<file path="src/rtl/ps2_key_rx_if.sv">
// Bundles the PS/2 pin pair and the decoded key-event outputs of ps2_key_rx.
// The master side (receiver) produces ps2_key/err/state; the slave side drives the pins.
interface ps2_key_rx_if;
    // No valid/ready: an event is signalled only by a change of ps2_key[10], and the
    // word then holds until the next event. The consumer cannot stall the keyboard,
    // so there is no back-pressure. err is a lone 1-cycle strobe.
    logic        ps2_clk;
    logic        ps2_data;
    logic [10:0] ps2_key;
    logic        err;
    logic [1:0]  state;

    modport master (
        input  ps2_clk,
        input  ps2_data,
        output ps2_key,
        output err,
        output state
    );

    modport slave (
        output ps2_clk,
        output ps2_data,
        input  ps2_key,
        input  err,
        input  state
    );
endinterface

</file>
<file path="src/rtl/ps2_key_rx.sv">
// PS/2 keyboard receiver: synchronises and filters the raw lines, deframes 11-bit frames
// and turns set-2 scan-code bytes (with E0/F0/E1 prefixes) into toggle-flagged key events.
module ps2_key_rx #(
    parameter int FILTER_LEN = 8,
    parameter int TIMEOUT    = 8000
) (
    input  logic          clk,
    input  logic          reset,
    ps2_key_rx_if.master  bus
);
    localparam int TW = $clog2(TIMEOUT + 1);

    localparam logic [1:0] S_IDLE   = 2'd0;
    localparam logic [1:0] S_DATA   = 2'd1;
    localparam logic [1:0] S_PARITY = 2'd2;
    localparam logic [1:0] S_STOP   = 2'd3;

    logic          r_clk_s1, r_clk_s2;
    logic          r_dat_s1, r_dat_s2;
    logic          r_fclk, r_fclk_d;
    logic [3:0]    r_fcnt;
    logic [1:0]    r_state;
    logic [2:0]    r_bitcnt;
    logic [7:0]    r_sr;
    logic          r_parity;
    logic [TW-1:0] r_tcnt;
    logic          r_byte_valid;
    logic [7:0]    r_byte;
    logic          r_err;
    logic          r_ext, r_rel;
    logic [2:0]    r_skip;
    logic [10:0]   r_key;

    logic          w_fall;
    logic          w_stop_ok;
    logic          w_frame_err;
    logic          w_timeout;

    function automatic logic is_reply(input logic [7:0] b);
        case (b)
            8'h00, 8'hAA, 8'hEE, 8'hFA, 8'hFC, 8'hFE, 8'hFF: return 1'b1;
            default:                                         return 1'b0;
        endcase
    endfunction

    always_ff @(posedge clk or posedge reset) begin
        if (reset) begin
            r_clk_s1 <= 1'b1;
            r_clk_s2 <= 1'b1;
            r_dat_s1 <= 1'b1;
            r_dat_s2 <= 1'b1;
        end else begin
            r_clk_s1 <= bus.ps2_clk;
            r_clk_s2 <= r_clk_s1;
            r_dat_s1 <= bus.ps2_data;
            r_dat_s2 <= r_dat_s1;
        end
    end

    // The filtered clock flips only after FILTER_LEN back-to-back samples of the new level.
    always_ff @(posedge clk or posedge reset) begin
        if (reset) begin
            r_fclk   <= 1'b1;
            r_fclk_d <= 1'b1;
            r_fcnt   <= 4'd0;
        end else begin
            r_fclk_d <= r_fclk;
            if (r_clk_s2 == r_fclk) begin
                r_fcnt <= 4'd0;
            end else if (r_fcnt == 4'(FILTER_LEN - 1)) begin
                r_fclk <= r_clk_s2;
                r_fcnt <= 4'd0;
            end else begin
                r_fcnt <= r_fcnt + 4'd1;
            end
        end
    end

    assign w_fall      = r_fclk_d & ~r_fclk;
    assign w_stop_ok   = r_dat_s2 & (^{r_sr, r_parity});
    assign w_frame_err = w_fall && (r_state == S_STOP) && !w_stop_ok;
    // A fall in the same cycle keeps the frame alive.
    assign w_timeout   = (r_state != S_IDLE) && (r_tcnt == TW'(TIMEOUT)) && !w_fall;

    always_ff @(posedge clk or posedge reset) begin
        if (reset) begin
            r_tcnt <= '0;
        end else if ((r_state == S_IDLE) || w_fall) begin
            r_tcnt <= '0;
        end else if (r_tcnt != TW'(TIMEOUT)) begin
            r_tcnt <= r_tcnt + TW'(1);
        end
    end

    always_ff @(posedge clk or posedge reset) begin
        if (reset) begin
            r_state      <= S_IDLE;
            r_bitcnt     <= 3'd0;
            r_sr         <= 8'd0;
            r_parity     <= 1'b0;
            r_byte_valid <= 1'b0;
            r_byte       <= 8'd0;
            r_err        <= 1'b0;
        end else begin
            r_byte_valid <= 1'b0;
            r_err        <= w_frame_err | w_timeout;
            case (r_state)
                S_IDLE: begin
                    if (w_fall && !r_dat_s2) begin
                        r_state  <= S_DATA;
                        r_bitcnt <= 3'd0;
                    end
                end
                S_DATA: begin
                    if (w_fall) begin
                        r_sr <= {r_dat_s2, r_sr[7:1]};
                        if (r_bitcnt == 3'd7) begin
                            r_state <= S_PARITY;
                        end else begin
                            r_bitcnt <= r_bitcnt + 3'd1;
                        end
                    end
                end
                S_PARITY: begin
                    if (w_fall) begin
                        r_parity <= r_dat_s2;
                        r_state  <= S_STOP;
                    end
                end
                S_STOP: begin
                    if (w_fall) begin
                        r_state <= S_IDLE;
                        if (w_stop_ok) begin
                            r_byte_valid <= 1'b1;
                            r_byte       <= r_sr;
                        end
                    end
                end
                default: r_state <= S_IDLE;
            endcase
            if (w_timeout) begin
                r_state <= S_IDLE;
            end
        end
    end

    // E1 arms a 7-byte skip so the rest of the Pause sequence is swallowed.
    always_ff @(posedge clk or posedge reset) begin
        if (reset) begin
            r_ext  <= 1'b0;
            r_rel  <= 1'b0;
            r_skip <= 3'd0;
            r_key  <= 11'd0;
        end else if (w_frame_err) begin
            r_ext  <= 1'b0;
            r_rel  <= 1'b0;
            r_skip <= 3'd0;
        end else if (w_timeout) begin
            r_ext <= 1'b0;
            r_rel <= 1'b0;
        end else if (r_byte_valid) begin
            if (r_skip != 3'd0) begin
                r_skip <= r_skip - 3'd1;
            end else if (r_byte == 8'hE1) begin
                r_skip <= 3'd7;
            end else if (r_byte == 8'hE0) begin
                r_ext <= 1'b1;
            end else if (r_byte == 8'hF0) begin
                r_rel <= 1'b1;
            end else if (!r_ext && !r_rel && is_reply(r_byte)) begin
                r_skip <= 3'd0;
            end else begin
                r_key <= {~r_key[10], ~r_rel, r_ext, r_byte};
                r_ext <= 1'b0;
                r_rel <= 1'b0;
            end
        end
    end

    assign bus.ps2_key = r_key;
    assign bus.err     = r_err;
    assign bus.state   = r_state;
endmodule

</file>
<file path="src/flat_wrapper.sv">
// flat-port wrapper written by rule: the top's interface ports become plain ports
module ps2_key_rx_flat 
#(
    parameter int FILTER_LEN = 8,
    parameter int TIMEOUT    = 8000
)
  (clk, reset, bus_ps2_clk, bus_ps2_data, bus_ps2_key, bus_err, bus_state);
  ps2_key_rx_if bus_i ();
  input  logic clk;
  input  logic reset;
  input wire logic [$bits(bus_i.ps2_clk)-1:0] bus_ps2_clk;
  input wire logic [$bits(bus_i.ps2_data)-1:0] bus_ps2_data;
  output wire logic [$bits(bus_i.ps2_key)-1:0] bus_ps2_key;
  output wire logic [$bits(bus_i.err)-1:0] bus_err;
  output wire logic [$bits(bus_i.state)-1:0] bus_state;
  assign bus_i.ps2_clk = bus_ps2_clk;
  assign bus_i.ps2_data = bus_ps2_data;
  assign bus_ps2_key = bus_i.ps2_key;
  assign bus_err = bus_i.err;
  assign bus_state = bus_i.state;
  ps2_key_rx #(.FILTER_LEN(FILTER_LEN), .TIMEOUT(TIMEOUT)) u_core (.clk(clk), .reset(reset), .bus(bus_i));
endmodule
</file>
<file path="config.mk">
export PLATFORM = ihp-sg13g2
export DESIGN_NAME = ps2_key_rx_flat
export DESIGN_NICKNAME = d
export VERILOG_FILES = /design/src/rtl/ps2_key_rx_if.sv /design/src/rtl/ps2_key_rx.sv /design/src/flat_wrapper.sv
export SDC_FILE = /design/constraint.sdc
export NUM_CORES = 1
export LEC_CHECK = 0
export ABC_CLOCK_PERIOD_IN_PS = 1500
export BUFFER_PORTS_ARGS = -buffer_cell sg13g2_buf_4
export CAP_MARGIN = 20
export CORE_MARGIN = 35
export CORE_UTILIZATION = 53
export CTS_CLUSTER_DIAMETER = 30
export DETAILED_ROUTE_END_ITERATION = 16
export PLACE_DENSITY = 0.77
export SYNTH_ARGS = -nofsm -noshare
export SYNTH_HDL_FRONTEND = slang
export SYNTH_SLANG_ARGS = --single-unit
</file>
<file path="constraint.sdc">
create_clock -name clk -period 1.5 [get_ports clk]
set_input_delay 0.3 -clock clk [delete_from_list [all_inputs] [get_ports clk]]
set_output_delay 0.3 -clock clk [all_outputs]
set_load 0.02 [all_outputs]
</file>
==> results by group <==
Timing
  – Fmax: 0.712 GHz
  – Fin. Hold Viols: 0
  – Final Critical Period: 1400 ps
  – Rel. slew slack: 0.870
  – Max-fanout violation count: 1
  – Final number of setup-violating endpoints: 0
  – Slew @ Worst Pin: 326 ps
  – Unrepaired setup endpoints after global routing: false
  – Tcrit/Tclk final: 0.936
  – Pins Over Slew Limit: 0
  – Post-route setup TNS: 0 ps
  – Final Skew: 7.78 ps

Routing
  – DR vias/cell: 6.21
  – DRT iter0 DRCs: 80
  – Via count: 1992
  – Drt total wl: 7790 microns
  – Metal4 wire length: 176 microns
  – Drt wl/cell: 24.3 microns
  – Antenna Nets Post-Route: 0
  – First drt pass iteration count: 4
  – Routed length on Metal2: 4060 microns
  – Metal3 wire len: 3550 microns
  – DRC violations left: 0

Setup path
  – R2r setup slk: 100 ps
  – Worst-path cell chain: xnor2_1 -> xnor2_1 -> xnor2_1 -> mux2_2 -> a221oi_1 -> buf_2 -> mux2_1
  – Setup CP Type: register to register
  – Critical Path AT: 1610 ps
  – Crit-path max FO: 6
  – Worst path max stage delay: 230 ps
  – R2r endpoint: u_core.bus.ps2_key[5]
  – WP data required: 1710 ps
  – Top cell by count, worst path: xnor2_1
  – Worst Setup Start Kind: register
  – Crit end category: register
  – R2R depth: 7
  – Worst r2r src: u_core.r_sr[1]
  – Worst path slowest cell: mux2_2

GRT
  – Number of global-route vias before repair: 2029
  – Grt total ovfl: 0
  – Gr usage total: 0.0388
  – Initial antenna violation count: 0
  – First-pass GRT wire length: 12500 microns
  – Largest net degree at the start of global routing: 17

Synthesis
  – Mapped Nets: 273
  – Synth Register Bits: 63
  – Synth Cell Area: 5320 sq um
  – Syn avg cell area: 19.8 sq um
  – Cells after Synth: 269
  – Synth cell types: 31
  – Sequential element share of the synthesized area: 0.580
  – Warnings, synthesis: 1

Power
  – Worst VDD drop: 11.1 mV
  – Leak pwr: 249 nW
  – Pwr/cell area: 697 nW/um^2

Floorplanning
  – Chip height: 170 microns
  – Die footprint: 29000 sq um
  – Starting Density: 0.564
  – Die X: 170 microns
  – Rows: 25
  – Ports: 18
  – Tap Cells: 0
  – Core area: 9430 sq um

Final layout
  – Antenna cell count: 0
  – Synthesis-to-finish area growth: 14.4%
  – Non-filler instance count after layout: 321
  – Fill count: 445
  – Layout net count: 326
  – Fraction of layout cells with a size suffix above 1: 0.159

Clock tree
  – CTS buffer count: 17
  – Max Root-Sink Buffers: 2
  – Hold buffers post-CTS: 0
  – Clk root buf: buf_4
  – TritonCTS clock tree: done
  – Clock Latency Late Sink: 330 ps
  – Clock transition at path regs: 30 ps
  – H-tree lvl count: 4
  – Clk sinks: 63

Outcome
  – Run status: finished with violations
  – Failing checks: fanout limit

Min path
  – WHS Endpoint: u_core.r_dat_s1
  – Hold depth: 2
  – Hold Path Class: primary input to register
  – Hold_sp: bus_ps2_data

Job
  – Max Cap Viol: 0

Placement
  – RePlAce Congestion: 0.492
  – DP HPWL: 5930 microns
  – Dpl cells: 302
  – IO Port Bufs: 17
==> through the flow <==
stage / utilization / worst slack, ps / hold slack (ps) / instance area [sq um] / power [mW]
final: 0.645 / 95.9 / 91.4 / 6090 / 4.24
after global routing: 0.645 / 25.8 / 71.6 / 6090 / 4.41
after CTS: 0.644 / 22.8 / 79.3 / 6080 / 4.27
after detailed placement: 0.602 / 34.5 / 184 / 5680 / 3.02
after global placement: 0.602 / 89.2 / 186 / 5680 / 3.01
after floorplan: - / 192 / 184 / 5330 / 2.88
==> layer usage <==
| metal | vias up | track usage | part of all wire |
|---|---|---|---|
| Metal1 | 1085 | - | - |
| Metal2 | 881 | 0.0945 | 0.52 |
| Metal3 | 26 | 0.0638 | 0.46 |
| Metal4 | 0 | 0 | 0.023 |
| Metal5 | - | 0 | 0 |
==> synth_stat cells <==
cell type / count / area, sq um
a21oi_1: 9 / 81.6
a21o_1: 6 / 76.2
nor2_2: 2 / 21.8
or2_2: 1 / 10.9
and4_1: 6 / 87.1
inv_1: 19 / 103
a21oi_2: 1 / 14.5
mux2_1: 21 / 381
buf_2: 1 / 9.07
buf_1: 2 / 14.5
nand2_1: 13 / 94.3
nor2b_1: 9 / 81.6
and2_1: 4 / 36.3
nor3_1: 2 / 18.1
nor2b_2: 1 / 12.7
dfrbpq_1: 63 / 3090
nand4_1: 4 / 43.5
and3_1: 3 / 38.1
a221oi_1: 8 / 116
nor4_1: 3 / 32.7
nand2b_1: 5 / 45.4
xor2_1: 9 / 131
xnor2_1: 14 / 203
or2_1: 5 / 45.4
mux2_2: 4 / 79.8
or4_1: 1 / 14.5
o21ai_1: 11 / 99.8
nand3b_1: 1 / 12.7
nor2_1: 28 / 203
nand3_1: 11 / 99.8
buf_4: 2 / 29.0
==> sequential cells by signal, indices dropped and copies added, names as in the netlist, 2 cells and up <==
register and cells:
u_core.bus.ps2_key 11, u_core.bus.state 2, u_core.r_bitcnt 3, u_core.r_byte 8
u_core.r_fcnt 4, u_core.r_skip 3, u_core.r_sr 8, u_core.r_tcnt 13
==> cell usage in the layout, fill, tap and decap left out, drive strengths merged <==
master  count
a21o        6
a21oi      10
a221oi      8
and2        4
and3        3
and4        6
buf        56
dfrbpq     63
inv        20
mux2       25
nand2      13
nand2b      5
nand3      11
nand3b      1
nand4       4
nor2       30
nor2b      10
nor3        2
nor4        3
o21ai      11
or2         6
or4         1
xnor2      14
xor2        9
==> critical path, delay by kind of cell, from the launching register on <==
kind | cells | cell delay, ps
AOI/OAI and AO/OA | 1 | 140
muxes | 2 | 410
xor gates and xnor gates | 3 | 360
buffers and inverters | 1 | 160
DFF | 1 | 210
==> what timing repair did <==
item	4_1_cts	5_1_grt
setup endpoints to repair	0	10
setup buffers	0	1
gates resized for setup	0	2
==> report_power, final <==
| group | switching (mW) | internal (mW) |
|---|---|---|
| clock network | 0.436 | 0.803 |
| registers | 0.0793 | 2.46 |
| logic | 0.249 | 0.211 |
==> cell families after synthesis <==
logic type	after synthesis	synth area share
AOI/OAI and AO/OA	35	0.0729
and+or+nand+nor	99	0.169
buffers and inverters	24	0.0293
DFF	63	0.580
muxes	25	0.0866
xor gates and xnor gates	23	0.0627
==> how the worst max path moves through the flow <==
stage	endpoint	from	slack, ps	cells after the start
after floorplan	u_core.bus.ps2_key[4]	u_core.r_sr[7]	190	7
after global placement	u_core.bus.ps2_key[5]	u_core.r_sr[1]	90	7
after detailed placement	u_core.bus.ps2_key[5]	u_core.r_byte[1]	30	7
after CTS	u_core.bus.ps2_key[5]	u_core.r_byte[1]	20	7
after global routing	u_core.bus.ps2_key[4]	u_core.r_sr[4]	30	7
final	u_core.bus.ps2_key[5]	u_core.r_sr[1]	100	7
==> cell type report <==
cell class	count	area [sq um]	share of cell area
Multi-Input combinational cell	182	2080	0.342
Sequential cell	63	3090	0.507
Clock inverter	1	5.44	0.000894
Clock buffer	17	392	0.0644
Inverter	19	105	0.0173
Timing Repair Buffer	39	417	0.0685
(Power assumes the default switching activity.)
